$ cat config.mk
export PLATFORM = asap7
export DESIGN_NAME = uart_tx_arbiter
export DESIGN_NICKNAME = d
export VERILOG_FILES = /design/src/rtl/uart_tx_arbiter.sv
export SDC_FILE = /design/constraint.sdc
export NUM_CORES = 1
export LEC_CHECK = 0
export BUFFER_PORTS_ARGS = -buffer_cell BUFx2_ASAP7_75t_R
export CAP_MARGIN = 0
export CORE_MARGIN = 1
export CORE_UTILIZATION = 56
export CORNER = TC
export CTS_BUF_LIST = BUFx4_ASAP7_75t_R
export DETAILED_ROUTE_END_ITERATION = 6
export PLACE_DENSITY = 0.93
export SYNTH_ARGS = -nofsm -noshare
export SYNTH_HDL_FRONTEND = slang
export SYNTH_SLANG_ARGS = --single-unit
$ cat constraint.sdc
# times in ps, capacitances in fF
create_clock -name clk -period 370 [get_ports clk]
set_input_delay 18.5 -clock clk [delete_from_list [all_inputs] [get_ports clk]]
set_output_delay 18.5 -clock clk [all_outputs]
set_load 2 [all_outputs]
$ cat src/rtl/uart_tx_arbiter.sv
// Purpose: shares one serial_tx engine between NUM_REQ byte requesters (round-robin) and sequences it.
// Latency: tx_start/tx_data valid the cycle after the req_valid&req_ready edge; about 12 baud ticks per byte.
// Backpressure: req_ready is offered only in IDLE, to one requester at a time; a stalled engine is abandoned by the watchdog.
//
// Ports:
//   clk, rst_n              clock, async active-low reset
//   req_valid/req_data      per-requester byte offer (byte i at [8i+7:8i])
//   req_ready               one-hot accept strobe (combinational)
//   grant_id, active        current owner of the engine, FSM not IDLE
//   tx_tick/tx_en/tx_start  engine baud tick, enable and start
//   tx_data                 byte handed to the engine
//   tx_busy/tx_done         engine status
//   err_timeout             one-cycle pulse when a byte is abandoned
module uart_tx_arbiter #(
  parameter int NUM_REQ        = 4,
  parameter int CLKS_PER_BIT   = 104,
  parameter int TIMEOUT_CYCLES = 4096,
  localparam int ID_W          = (NUM_REQ > 1) ? $clog2(NUM_REQ) : 1
) (
  input  logic                 clk,
  input  logic                 rst_n,
  input  logic [NUM_REQ-1:0]   req_valid,
  input  logic [8*NUM_REQ-1:0] req_data,
  output logic [NUM_REQ-1:0]   req_ready,
  output logic [ID_W-1:0]      grant_id,
  output logic                 active,
  output logic                 tx_tick,
  output logic                 tx_en,
  output logic                 tx_start,
  output logic [7:0]           tx_data,
  input  logic                 tx_busy,
  input  logic                 tx_done,
  output logic                 err_timeout
);

  localparam int CNT_W = $clog2(CLKS_PER_BIT);
  localparam int WD_W  = $clog2(TIMEOUT_CYCLES + 1);

  typedef enum logic [1:0] {
    S_IDLE,
    S_LAUNCH,
    S_WAIT_DONE,
    S_RELEASE
  } state_t;

  state_t           state;
  state_t           state_nxt;
  logic [CNT_W-1:0] baud_cnt;
  logic [ID_W-1:0]  ptr;
  logic [ID_W-1:0]  sel;
  logic [ID_W-1:0]  sel_inc;
  logic [WD_W-1:0]  wd_cnt;
  logic             valid_any;
  logic             accept;
  logic             wd_fire;

  // First valid requester at or after p, wrapping modulo NUM_REQ.
  function automatic logic [ID_W-1:0] rr_pick(input logic [NUM_REQ-1:0] v,
                                              input logic [ID_W-1:0]    p);
    logic [ID_W-1:0] cand;
    logic            hit;
    rr_pick = p;
    hit     = 1'b0;
    for (int k = 0; k < NUM_REQ; k++) begin
      cand = ID_W'((int'(p) + k) % NUM_REQ);
      if (!hit && v[cand]) begin
        rr_pick = cand;
        hit     = 1'b1;
      end
    end
  endfunction

  // Free-running baud generator, independent of the FSM.
  assign tx_tick = (baud_cnt == CNT_W'(CLKS_PER_BIT - 1));

  always_ff @(posedge clk or negedge rst_n) begin
    if (!rst_n) begin
      baud_cnt <= '0;
    end else if (tx_tick) begin
      baud_cnt <= '0;
    end else begin
      baud_cnt <= baud_cnt + 1'b1;
    end
  end

  assign valid_any = |req_valid;
  assign sel       = rr_pick(req_valid, ptr);
  assign sel_inc   = (sel == ID_W'(NUM_REQ - 1)) ? '0 : sel + 1'b1;
  assign accept    = (state == S_IDLE) && valid_any;
  // rst_n gating keeps req_ready low while reset is held even if a requester is already valid.
  assign req_ready = (accept && rst_n) ? (NUM_REQ'(1) << sel) : '0;
  assign active    = (state != S_IDLE);
  assign wd_fire   = (state != S_IDLE) && (wd_cnt == WD_W'(TIMEOUT_CYCLES - 1));

  always_ff @(posedge clk or negedge rst_n) begin
    if (!rst_n) begin
      state <= S_IDLE;
    end else begin
      state <= state_nxt;
    end
  end

  // LAUNCH holds start across ticks: the engine only looks at start on tx_tick.
  always_comb begin
    state_nxt = state;
    tx_start  = 1'b0;
    tx_en     = 1'b0;
    case (state)
      S_IDLE: begin
        if (valid_any) state_nxt = S_LAUNCH;
      end
      S_LAUNCH: begin
        tx_start = 1'b1;
        tx_en    = 1'b1;
        if (tx_busy) state_nxt = S_WAIT_DONE;
      end
      S_WAIT_DONE: begin
        tx_en = 1'b1;
        if (tx_done) state_nxt = S_RELEASE;
      end
      S_RELEASE: begin
        if (!tx_done && !tx_busy) state_nxt = S_IDLE;
      end
      default: state_nxt = S_IDLE;
    endcase
    if (wd_fire) state_nxt = S_IDLE;
  end

  // Grant bookkeeping. ptr advances at acceptance, so a timed-out byte is not retried.
  always_ff @(posedge clk or negedge rst_n) begin
    if (!rst_n) begin
      ptr      <= '0;
      grant_id <= '0;
      tx_data  <= '0;
    end else if (accept) begin
      ptr      <= sel_inc;
      grant_id <= sel;
      tx_data  <= req_data[{sel, 3'b000} +: 8];
    end
  end

  // Watchdog covers LAUNCH through RELEASE of one byte.
  always_ff @(posedge clk or negedge rst_n) begin
    if (!rst_n) begin
      wd_cnt      <= '0;
      err_timeout <= 1'b0;
    end else begin
      err_timeout <= wd_fire;
      if (accept) begin
        wd_cnt <= '0;
      end else if ((state != S_IDLE) && !wd_fire) begin
        wd_cnt <= wd_cnt + 1'b1;
      end
    end
  end

endmodule

## Yosys cells after proc, flatten, opt, wreduce, memory -nomap -nowiden

Index checks and enable logic that the tools add are counted.

- Register bits: 35
- Input bits: 40

- Add/sub/neg operators: 6
- Order comparisons: 4
- Equal/unequal tests: 10
- Shift-type cells: 2
- Mux-type cells: 27
- Reduce and logical (&&, ||, !) cells: 20

Operators by type and width:

| kind | number |
|---|---|
| 32-bit by 6-bit variable part select with 8-bit output | 1 |
| 13-bit 2-to-1 mux | 2 |
| 2-bit 2-to-1 mux | 9 |
| 13-bit by 1-bit adder with 13-bit output, second input constant | 1 |
| 13-bit by 12-bit == test with 1-bit output, second input constant | 1 |
| 2-bit by 3-bit < comparator with 1-bit output, second input constant | 4 |
| 3-bit != test, second input constant | 4 |
| 1-bit 2-to-1 mux | 9 |
| 1-bit binary-select mux with 2-bit select | 4 |
| 1-bit logical AND | 8 |
| 2-bit case mux with 4 select lines | 1 |
| 7-bit by 1-bit adder with 7-bit output, second input constant | 1 |
| 7-bit == test, second input constant | 1 |
| 7-bit 2-to-1 mux | 1 |
| 2-bit == test, second input constant | 3 |
| 1-bit zero test | 6 |
| 2-bit by 1-bit adder with 2-bit output, second input constant | 2 |
| 2-bit adder, second input constant | 2 |
| 4-bit 2-to-1 mux | 1 |
| 4-bit AND reduction | 1 |
| 2-bit nonzero test | 2 |
| 4-bit OR reduction | 1 |
| 1-bit by 2-bit left shift with 4-bit output, first input constant | 1 |
| 2-bit by 1-bit == test with 1-bit output, second input constant | 1 |
| 2 further kinds | 2 |

## Logic depth before layout (Yosys ltp)

Gate-level depths: netlist of run 1.

- Depth after elaboration: 14
- Mapped depth: 7
- Mapped depth without buffers: 6

## Worst setup path after synthesis of run 1

No wires, ideal clock.

- Path type: reg2reg
- From: register wd_cnt[1]
- To: register wd_cnt[3]
- Arrival time: 278.3 ps
- Slack: 83.0 ps
- Stages on the path, launching flop included: 7
- Clock period less this slack: 287.0 ps
- Cells stage by stage: DFFASRHQNx1 OR4x1 BUFx6f OR5x1 OA21x2 AND4x1 AO221x2

- Cells in the longest elaborated chain, start to end: 5

Ends and longest elaborated chain:

| what | RTL line | text |
|---|---|---|
| start: declaration | 52 | `logic [WD_W-1:0] wd_cnt;` |
| start signal: assignment | 152 | `wd_cnt <= wd_cnt + 1'b1;` |
| parallel branches: the longest is 5 deep, another holds 13-bit by 1-bit adder with 13-bit output | -- |  |

Parallel ways; which one is timed is not known. The select of a mux whose other input is x is not followed.
A chain may end at the register's enable or synchronous reset.

## Worst setup path in the final report of run 1

- From: register ptr[1]
- To: output port req_ready[3]

- Cells in the longest elaborated chain, start to end: 14

Ends and longest elaborated chain:

| what | RTL line | text |
|---|---|---|
| start: declaration | 49 | `logic [ID_W-1:0] ptr;` |
| start signal: assignment | 136 | `ptr <= sel_inc;` |
| parallel branches: the longest is 11 deep, another holds 2-bit by 1-bit adder with 2-bit output | -- |  |
| 2-bit 2-to-1 mux * | 66 | `if (!hit && v[cand]) begin` |
| 1-bit by 2-bit left shift with 4-bit output * | 91 | `assign req_ready = (accept && rst_n) ? (NUM_REQ'(1) << sel) : '0;` |
| 4-bit 2-to-1 mux * | 91 |  |
| end: declaration | 24 | `output logic [NUM_REQ-1:0] req_ready,` |

Mark *: on every way between the ends. The select of a mux whose other input is x is not followed.

==> results.sh, run 1 <==
export IMPL_cp_start_kind="register"
export IMPL_finalMaxSlewViolations=0
export IMPL_final_period_utilization_pct=94.2
export IMPL_worst_r2r_endpoint="tx_data[3]$_DFFE_PN0P_"
export IMPL_path_clk_slew_ps=21
export IMPL_critical_path_maximum_fanout=10
export IMPL_cts_tree="built"
export IMPL_grt_setup_unrepaired="false"
export IMPL_setup_reg_to_reg_worst_slack_ps=72
export IMPL_m2_layer_usage_reported_by_global_route_pct=18.7
export IMPL_hold_depth=3
export IMPL_net_count_of_the_finished_layout=374
export IMPL_placed_cells=382
export IMPL_wl_m3_um=354
export IMPL_postSynthCellCount=242
export IMPL_first_global_vias=2534
export IMPL_antenna_left=0
export IMPL_detailedRoute_firstPassIterationCount=3
export IMPL_drt_wl_total_um=679
export IMPL_grt_pass1_wl_mm=1.08
export IMPL_timing_hold_worst_class="in2reg"
export IMPL_period_needed_ps=348
export IMPL_totalPowerFinal_mw=0.482
export IMPL_wl_per_cell_um=1.74
export IMPL_initial_util_pct=57.1
export IMPL_dr_wl_m4_um=72
export IMPL_timing_hold_ws_ps=5.86
export IMPL_core_area_sq_um=57.6
export IMPL_outcome="finished, final reports clean"
export IMPL_reg2reg_from="ptr[1]$_DFFE_PN0P_"
export IMPL_critPathRequiredTime_ps=352
export IMPL_final_setup_worst_slack_ps=21.6
export IMPL_buffer_ports_inserted=58
export IMPL_m2_length_um=219
export IMPL_n_antenna_cell=0
export IMPL_grt_busiest_layer="M3"
export IMPL_vias_per_cell=6.89
export IMPL_timing_final_setup_violations=0
export IMPL_cts_sinks=35
export IMPL_clk_latency_ps=55
export IMPL_max_freq_mhz=2870
export IMPL_min_delay_start="tx_done"
export IMPL_yosys_cell_types_count=32
export IMPL_grt_total_usage_pct=9.15
export IMPL_leakage_nw=28.8
export IMPL_timing_setup_critical_path_class="reg2out"
export IMPL_tritoncts_num_buffers=5
export IMPL_die_area_sq_um=93.3
export IMPL_path_delay_family="compound AO/OA/AOI/OAI gates"
export IMPL_synth_yosys_seq_area_share_pct=40.4
export IMPL_post_synth_cell_area_avg_sq_um=0.136
export IMPL_path_cells="INVx1, AO32x1, AOI221x1, AND4x1, BUFx2"
export IMPL_dpl_hpwl_um=515
export IMPL_worst_min_delay_path_endpoint="state[0]$_DFFE_PN0P_"
export IMPL_via_count=2689
export IMPL_gr_usage_m4_pct=3.67
export IMPL_floorplan_die_height_um=9.66
export IMPL_slowest_delay_ps=79
export IMPL_final_cell_mix="BUFx2_ASAP7_75t_R (59), AO21x1_ASAP7_75t_R (42), DFFASRHQNx1_ASAP7_75t_R (35), TIEHIx1_ASAP7_75t_R (35), INVx1_ASAP7_75t_R (28)"
export IMPL_drt_first_iter_violations=76
export IMPL_post_place_ws_ps=51.5
export IMPL_root_buffer="BUFx4_ASAP7_75t_R"
export IMPL_worst_ir_drop_vdd_uv=2740
export IMPL_post_route_cells_drive_above_1_share_pct=37.1
export IMPL_gr_total_overflow=0
export IMPL_critical_path_n_buffers_inverters=2
export IMPL_finalWeightedCongestion=0.520
export IMPL_worst_ep_arrival_time_ps=330
export IMPL_syn_to_final_growth_pct=22.2
export IMPL_groute_layer_m3_usage_pct=19.2
export IMPL_boundaryPins=59
export IMPL_max_capacitance_violation_count=0
export IMPL_tns_ps=0
export IMPL_power_per_cell_area_nw_per_um2=12000
export IMPL_relSlewSlack_pct=62.9
export IMPL_ys_warnings_count=1
export IMPL_finish_cell_count_without_fillers=390
export IMPL_critical_path_slowest_cell="DFFASRHQNx1_ASAP7_75t_R"
export IMPL_post_cts_setup_buffers=0
export IMPL_post_route_drc_count=0
export IMPL_finalHoldViolations=0
export IMPL_syn_cell_area_sq_um=32.9
export IMPL_pin_count_of_the_biggest_net_entering_global_routing=36
export IMPL_synth_ff_latch_count=35
export IMPL_timing_critical_path_to_type="output port"
export IMPL_floorplan_die_width_um=9.66
export IMPL_timing_clock_skew_ps=3.40
export IMPL_layout_cells_most_common="BUFx2_ASAP7_75t_R"
export IMPL_r2r_worst_path_cells=5
export IMPL_worst_slew_pin_slew_ps=119
export IMPL_fillCellCount=314
export IMPL_floorplan_rows=28
export IMPL_clockBufferDepth=2
export IMPL_htree_num_levels=2
routing by layer:
metal  up-vias  part of all wire, %
M1        1019                    -
M2        1454                   32
M3         173                   52
M4          43                   11
M5           0                  4.7
M6           0                    0
M7           -                    0
how the worst max path moves through the flow:
| stage | startpoint | to | slack, ps | cells after the start |
|---|---|---|---|---|
| finish | ptr[1]$_DFFE_PN0P_ | req_ready[3] | 22 | 5 |
| global route | ptr[1]$_DFFE_PN0P_ | req_ready[3] | 10 | 5 |
| CTS | ptr[1]$_DFFE_PN0P_ | req_ready[1] | 21 | 5 |
| detailed placement | ptr[1]$_DFFE_PN0P_ | tx_data[5]$_DFFE_PN0P_ | 52 | 5 |
| global placement | ptr[1]$_DFFE_PN0P_ | tx_data[2]$_DFFE_PN0P_ | 62 | 5 |
| floorplan | wd_cnt[1]$_DFFE_PN0P_ | wd_cnt[3]$_DFFE_PN0P_ | 83 | 6 |
layout make-up:
cell class              count  area [sq um]  area share, %
clock buffers               5         0.510           1.27
clock inverters             2         0.117          0.290
inverters                  28          1.22           3.05
multi-input cells         166          17.2           42.9
flip-flops and latches     35          13.3           33.0
well taps                  56          1.63           4.07
tie cells                  35          1.53           3.81
repair buffers             63          4.65           11.6
registers in the layout (all words and copies together), names as in the netlist:
name	flops
baud_cnt	7
err_timeout	1
grant_id	2
ptr	2
state	2
tx_data	8
wd_cnt	13
Yosys cell counts:
cell type	n	area (sq um)
AND2x2_ASAP7_75t_R	8	0.700
AND2x6_ASAP7_75t_R	1	0.175
AND3x1_ASAP7_75t_R	3	0.262
AND4x1_ASAP7_75t_R	7	0.714
AO21x1_ASAP7_75t_R	42	3.67
AO221x1_ASAP7_75t_R	9	1.31
AO221x2_ASAP7_75t_R	1	0.160
AO22x1_ASAP7_75t_R	2	0.262
AO32x1_ASAP7_75t_R	2	0.233
AOI21x1_ASAP7_75t_R	2	0.233
AOI221x1_ASAP7_75t_R	1	0.204
AOI22x1_ASAP7_75t_R	1	0.146
BUFx2_ASAP7_75t_R	8	0.583
BUFx3_ASAP7_75t_R	1	0.0875
BUFx6f_ASAP7_75t_R	3	0.437
DFFASRHQNx1_ASAP7_75t_R	35	13.3
INVx1_ASAP7_75t_R	28	1.22
NAND2x1_ASAP7_75t_R	7	0.612
NOR2x1_ASAP7_75t_R	9	0.787
OA211x2_ASAP7_75t_R	9	1.05
OA21x2_ASAP7_75t_R	23	2.35
OAI21x1_ASAP7_75t_R	11	1.28
OAI22x1_ASAP7_75t_R	1	0.146
OR2x2_ASAP7_75t_R	4	0.350
OR2x4_ASAP7_75t_R	1	0.117
OR3x1_ASAP7_75t_R	8	0.700
OR4x1_ASAP7_75t_R	7	0.714
OR4x2_ASAP7_75t_R	1	0.117
OR5x1_ASAP7_75t_R	1	0.117
TIEHIx1_ASAP7_75t_R	1	0.0437
XNOR2x2_ASAP7_75t_R	3	0.481
XOR2x2_ASAP7_75t_R	2	0.321
worst min-delay path: stages:
cell                delay, ps
BUFx2_ASAP7_75t_R          16
OR3x1_ASAP7_75t_R          25
AND3x1_ASAP7_75t_R         17
metrics by stage:
step                util, %  area [sq um]
finish                 69.8          40.2
global route           69.8          40.2
CTS                    69.8          40.2
detailed placement     68.5          39.5
global placement       68.5          39.5
floorplan                 -          34.4
timing repair:
action / in CTS / in global routing
resized for setup: 1 / 0
hold buffers: 1 / 0
endpoints found under the setup margin: 2 / 0
endpoints found under the hold margin: 5 / 0
power breakdown:
group	switching [mW]	leakage [nW]	total, mW	internal [mW]
clock	0.0362	0.699	0.0621	0.0259
combinational	0.122	22.2	0.250	0.128
sequential	0.0307	5.93	0.169	0.138
total	0.189	28.8	0.482	0.292
kinds of logic after synthesis:
kind of cell	synth area share (%)
XOR/XNOR	2.44
buffers and inverters	7.10
flip-flops	40.4
other	0.133
AO/OA/AOI/OAI	33.6
AND/OR/NAND/NOR	16.3
Power figures use the tool's default switching activity.
==> run 2, diff against run 1 <==
==> constraint.sdc (replaced) <==
# times in ps, capacitances in fF
create_clock -name clk -period 358 [get_ports clk]
set_input_delay 17.9 -clock clk [delete_from_list [all_inputs] [get_ports clk]]
set_output_delay 17.9 -clock clk [all_outputs]
set_load 2 [all_outputs]
==> run 2 against run 1 <==
First-iteration DRC count decreased by 9.2%. Die area unchanged. Global-route usage increased by 0.30 points. Register-to-register slack got worse by 11 ps. Combinational power increased by 6%. Worst hold slack got worse by 2.4 ps. Utilization increased by 0.28 points. Sequential share of layout area decreased by 0.13 points. Worst setup slack got worse by 10 ps. Via count increased by 4.3%. Clock power increased by 8.9%. Critical path depth increased by 1. Largest cell class unchanged. Largest power group unchanged.
==> results.sh, run 2 (synthesized netlist as in run 1, its figures left out) <==
export IMPL_timing_setup_critical_path_class="reg2out"
export IMPL_timing_hold_worst_class="in2reg"
export IMPL_finalWeightedCongestion=0.511
export IMPL_first_global_vias=2558
export IMPL_worst_slew_pin_slew_ps=114
export IMPL_timing_hold_ws_ps=3.44
export IMPL_worst_ep_arrival_time_ps=328
export IMPL_n_antenna_cell=0
export IMPL_post_route_cells_drive_above_1_share_pct=37.5
export IMPL_timing_final_setup_violations=0
export IMPL_vias_per_cell=7.16
export IMPL_boundaryPins=59
export IMPL_die_area_sq_um=93.3
export IMPL_max_capacitance_violation_count=0
export IMPL_m2_layer_usage_reported_by_global_route_pct=19.4
export IMPL_initial_util_pct=57.1
export IMPL_clockBufferDepth=2
export IMPL_dpl_hpwl_um=538
export IMPL_grt_total_usage_pct=9.45
export IMPL_critPathRequiredTime_ps=340
export IMPL_grt_pass1_wl_mm=1.11
export IMPL_floorplan_die_width_um=9.66
export IMPL_critical_path_maximum_fanout=13
export IMPL_via_count=2805
export IMPL_layout_cells_most_common="BUFx2_ASAP7_75t_R"
export IMPL_tritoncts_num_buffers=5
export IMPL_floorplan_die_height_um=9.66
export IMPL_timing_critical_path_to_type="output port"
export IMPL_drt_wl_total_um=704
export IMPL_htree_num_levels=2
export IMPL_max_freq_mhz=2890
export IMPL_biggestRegsByFlops="wd_cnt x13, tx_data x8, baud_cnt x7"
export IMPL_clk_latency_ps=55
export IMPL_wl_per_cell_um=1.80
export IMPL_gr_usage_m4_pct=3.63
export IMPL_syn_to_final_growth_pct=22.7
export IMPL_groute_layer_m3_usage_pct=20.5
export IMPL_core_area_sq_um=57.6
export IMPL_final_util_pct=70.1
export IMPL_cts_tree="built"
export IMPL_worst_ir_drop_vdd_uv=2980
export IMPL_detailedRoute_firstPassIterationCount=2
export IMPL_antenna_left=0
export IMPL_relSlewSlack_pct=64.5
export IMPL_max_ffs_per_register=13
export IMPL_placed_cells=383
export IMPL_outcome="finished, final reports clean"
export IMPL_largest_register="wd_cnt"
export IMPL_finalHoldViolations=0
export IMPL_final_cell_mix="BUFx2_ASAP7_75t_R (59), AO21x1_ASAP7_75t_R (42), DFFASRHQNx1_ASAP7_75t_R (35), TIEHIx1_ASAP7_75t_R (35), INVx1_ASAP7_75t_R (28)"
export IMPL_tns_ps=0
export IMPL_gr_total_overflow=0
export IMPL_cp_start_kind="register"
export IMPL_drt_first_iter_violations=69
export IMPL_power_per_cell_area_nw_per_um2=12500
export IMPL_finalMaxSlewViolations=0
export IMPL_cts_sinks=35
export IMPL_pin_count_of_the_biggest_net_entering_global_routing=36
export IMPL_leakage_nw=29.0
export IMPL_buffer_ports_inserted=58
export IMPL_fillCellCount=301
export IMPL_path_clk_slew_ps=22
export IMPL_grt_busiest_layer="M3"
export IMPL_grt_setup_unrepaired="false"
export IMPL_period_needed_ps=346
export IMPL_post_route_drc_count=0
export IMPL_finish_cell_count_without_fillers=392
export IMPL_net_count_of_the_finished_layout=375
export IMPL_final_period_utilization_pct=96.7
export IMPL_root_buffer="BUFx4_ASAP7_75t_R"
export IMPL_timing_clock_skew_ps=3.08
export IMPL_floorplan_rows=28
## run 2: final timing paths
path                       depth (start not counted)                   from  slack [ps]                endpoint
setup / recovery                                   6     ptr[1]$_DFFE_PN0P_          12            req_ready[1]
hold reg to reg                                    1  wd_cnt[2]$_DFFE_PN0P_          60   wd_cnt[2]$_DFFE_PN0P_
setup reg to reg                                   5  wd_cnt[4]$_DFFE_PN0P_          61  wd_cnt[11]$_DFFE_PN0P_
max in group asynchronous                          3                  rst_n         312   wd_cnt[1]$_DFFE_PN0P_
min in group asynchronous                          3                  rst_n           9   wd_cnt[4]$_DFFE_PN0P_
hold / removal                                     3                tx_done           3    state[0]$_DFFE_PN0P_
## run 2: final cells by class
cell class,count,area [sq um],area share [%]
multi-input cells,166,17.2,42.7
tie cells,35,1.53,3.80
well taps,56,1.63,4.05
repair buffers,64,4.74,11.7
clock inverters,3,0.190,0.470
clock buffers,5,0.510,1.27
flip-flops and latches,35,13.3,32.9
inverters,28,1.22,3.04
## run 2: where the power goes
| part | switching, mW | internal (mW) | total [mW] |
|---|---|---|---|
| clock network | 0.0398 | 0.0278 | 0.0676 |
| logic | 0.130 | 0.134 | 0.265 |
| registers | 0.0284 | 0.143 | 0.171 |
| total | 0.198 | 0.305 | 0.504 |
## run 2: worst max-delay path, stage by stage (launching register included)
cell and delay (ps):
DFFASRHQNx1_ASAP7_75t_R 80, OR3x1_ASAP7_75t_R 36, OA211x2_ASAP7_75t_R 40, NOR2x1_ASAP7_75t_R 48, INVx1_ASAP7_75t_R 23, AND4x1_ASAP7_75t_R 22, BUFx2_ASAP7_75t_R 22
## run 2: layer usage
metal	routed length, um	part of all wire (%)
M2	222	32
M3	361	51
M4	85	12
M5	34	4.8
M6	0	0
M7	0	0
## run 2: repair_timing
action	4_1_cts	5_1_grt
endpoints found under the hold margin	35	0
setup buffers	0	0
resized for setup	1	0
hold buffers	1	0
setup endpoints to repair	2	0
## run 2: metrics by stage
step	area, sq um	setup WS [ps]	total power [mW]
after floorplan	34.4	71.0	0.390
after global placement	39.5	58.5	0.433
after detailed placement	39.5	52.3	0.437
after CTS	40.3	14.2	0.504
after global routing	40.3	1.99	0.522
final	40.3	11.6	0.504
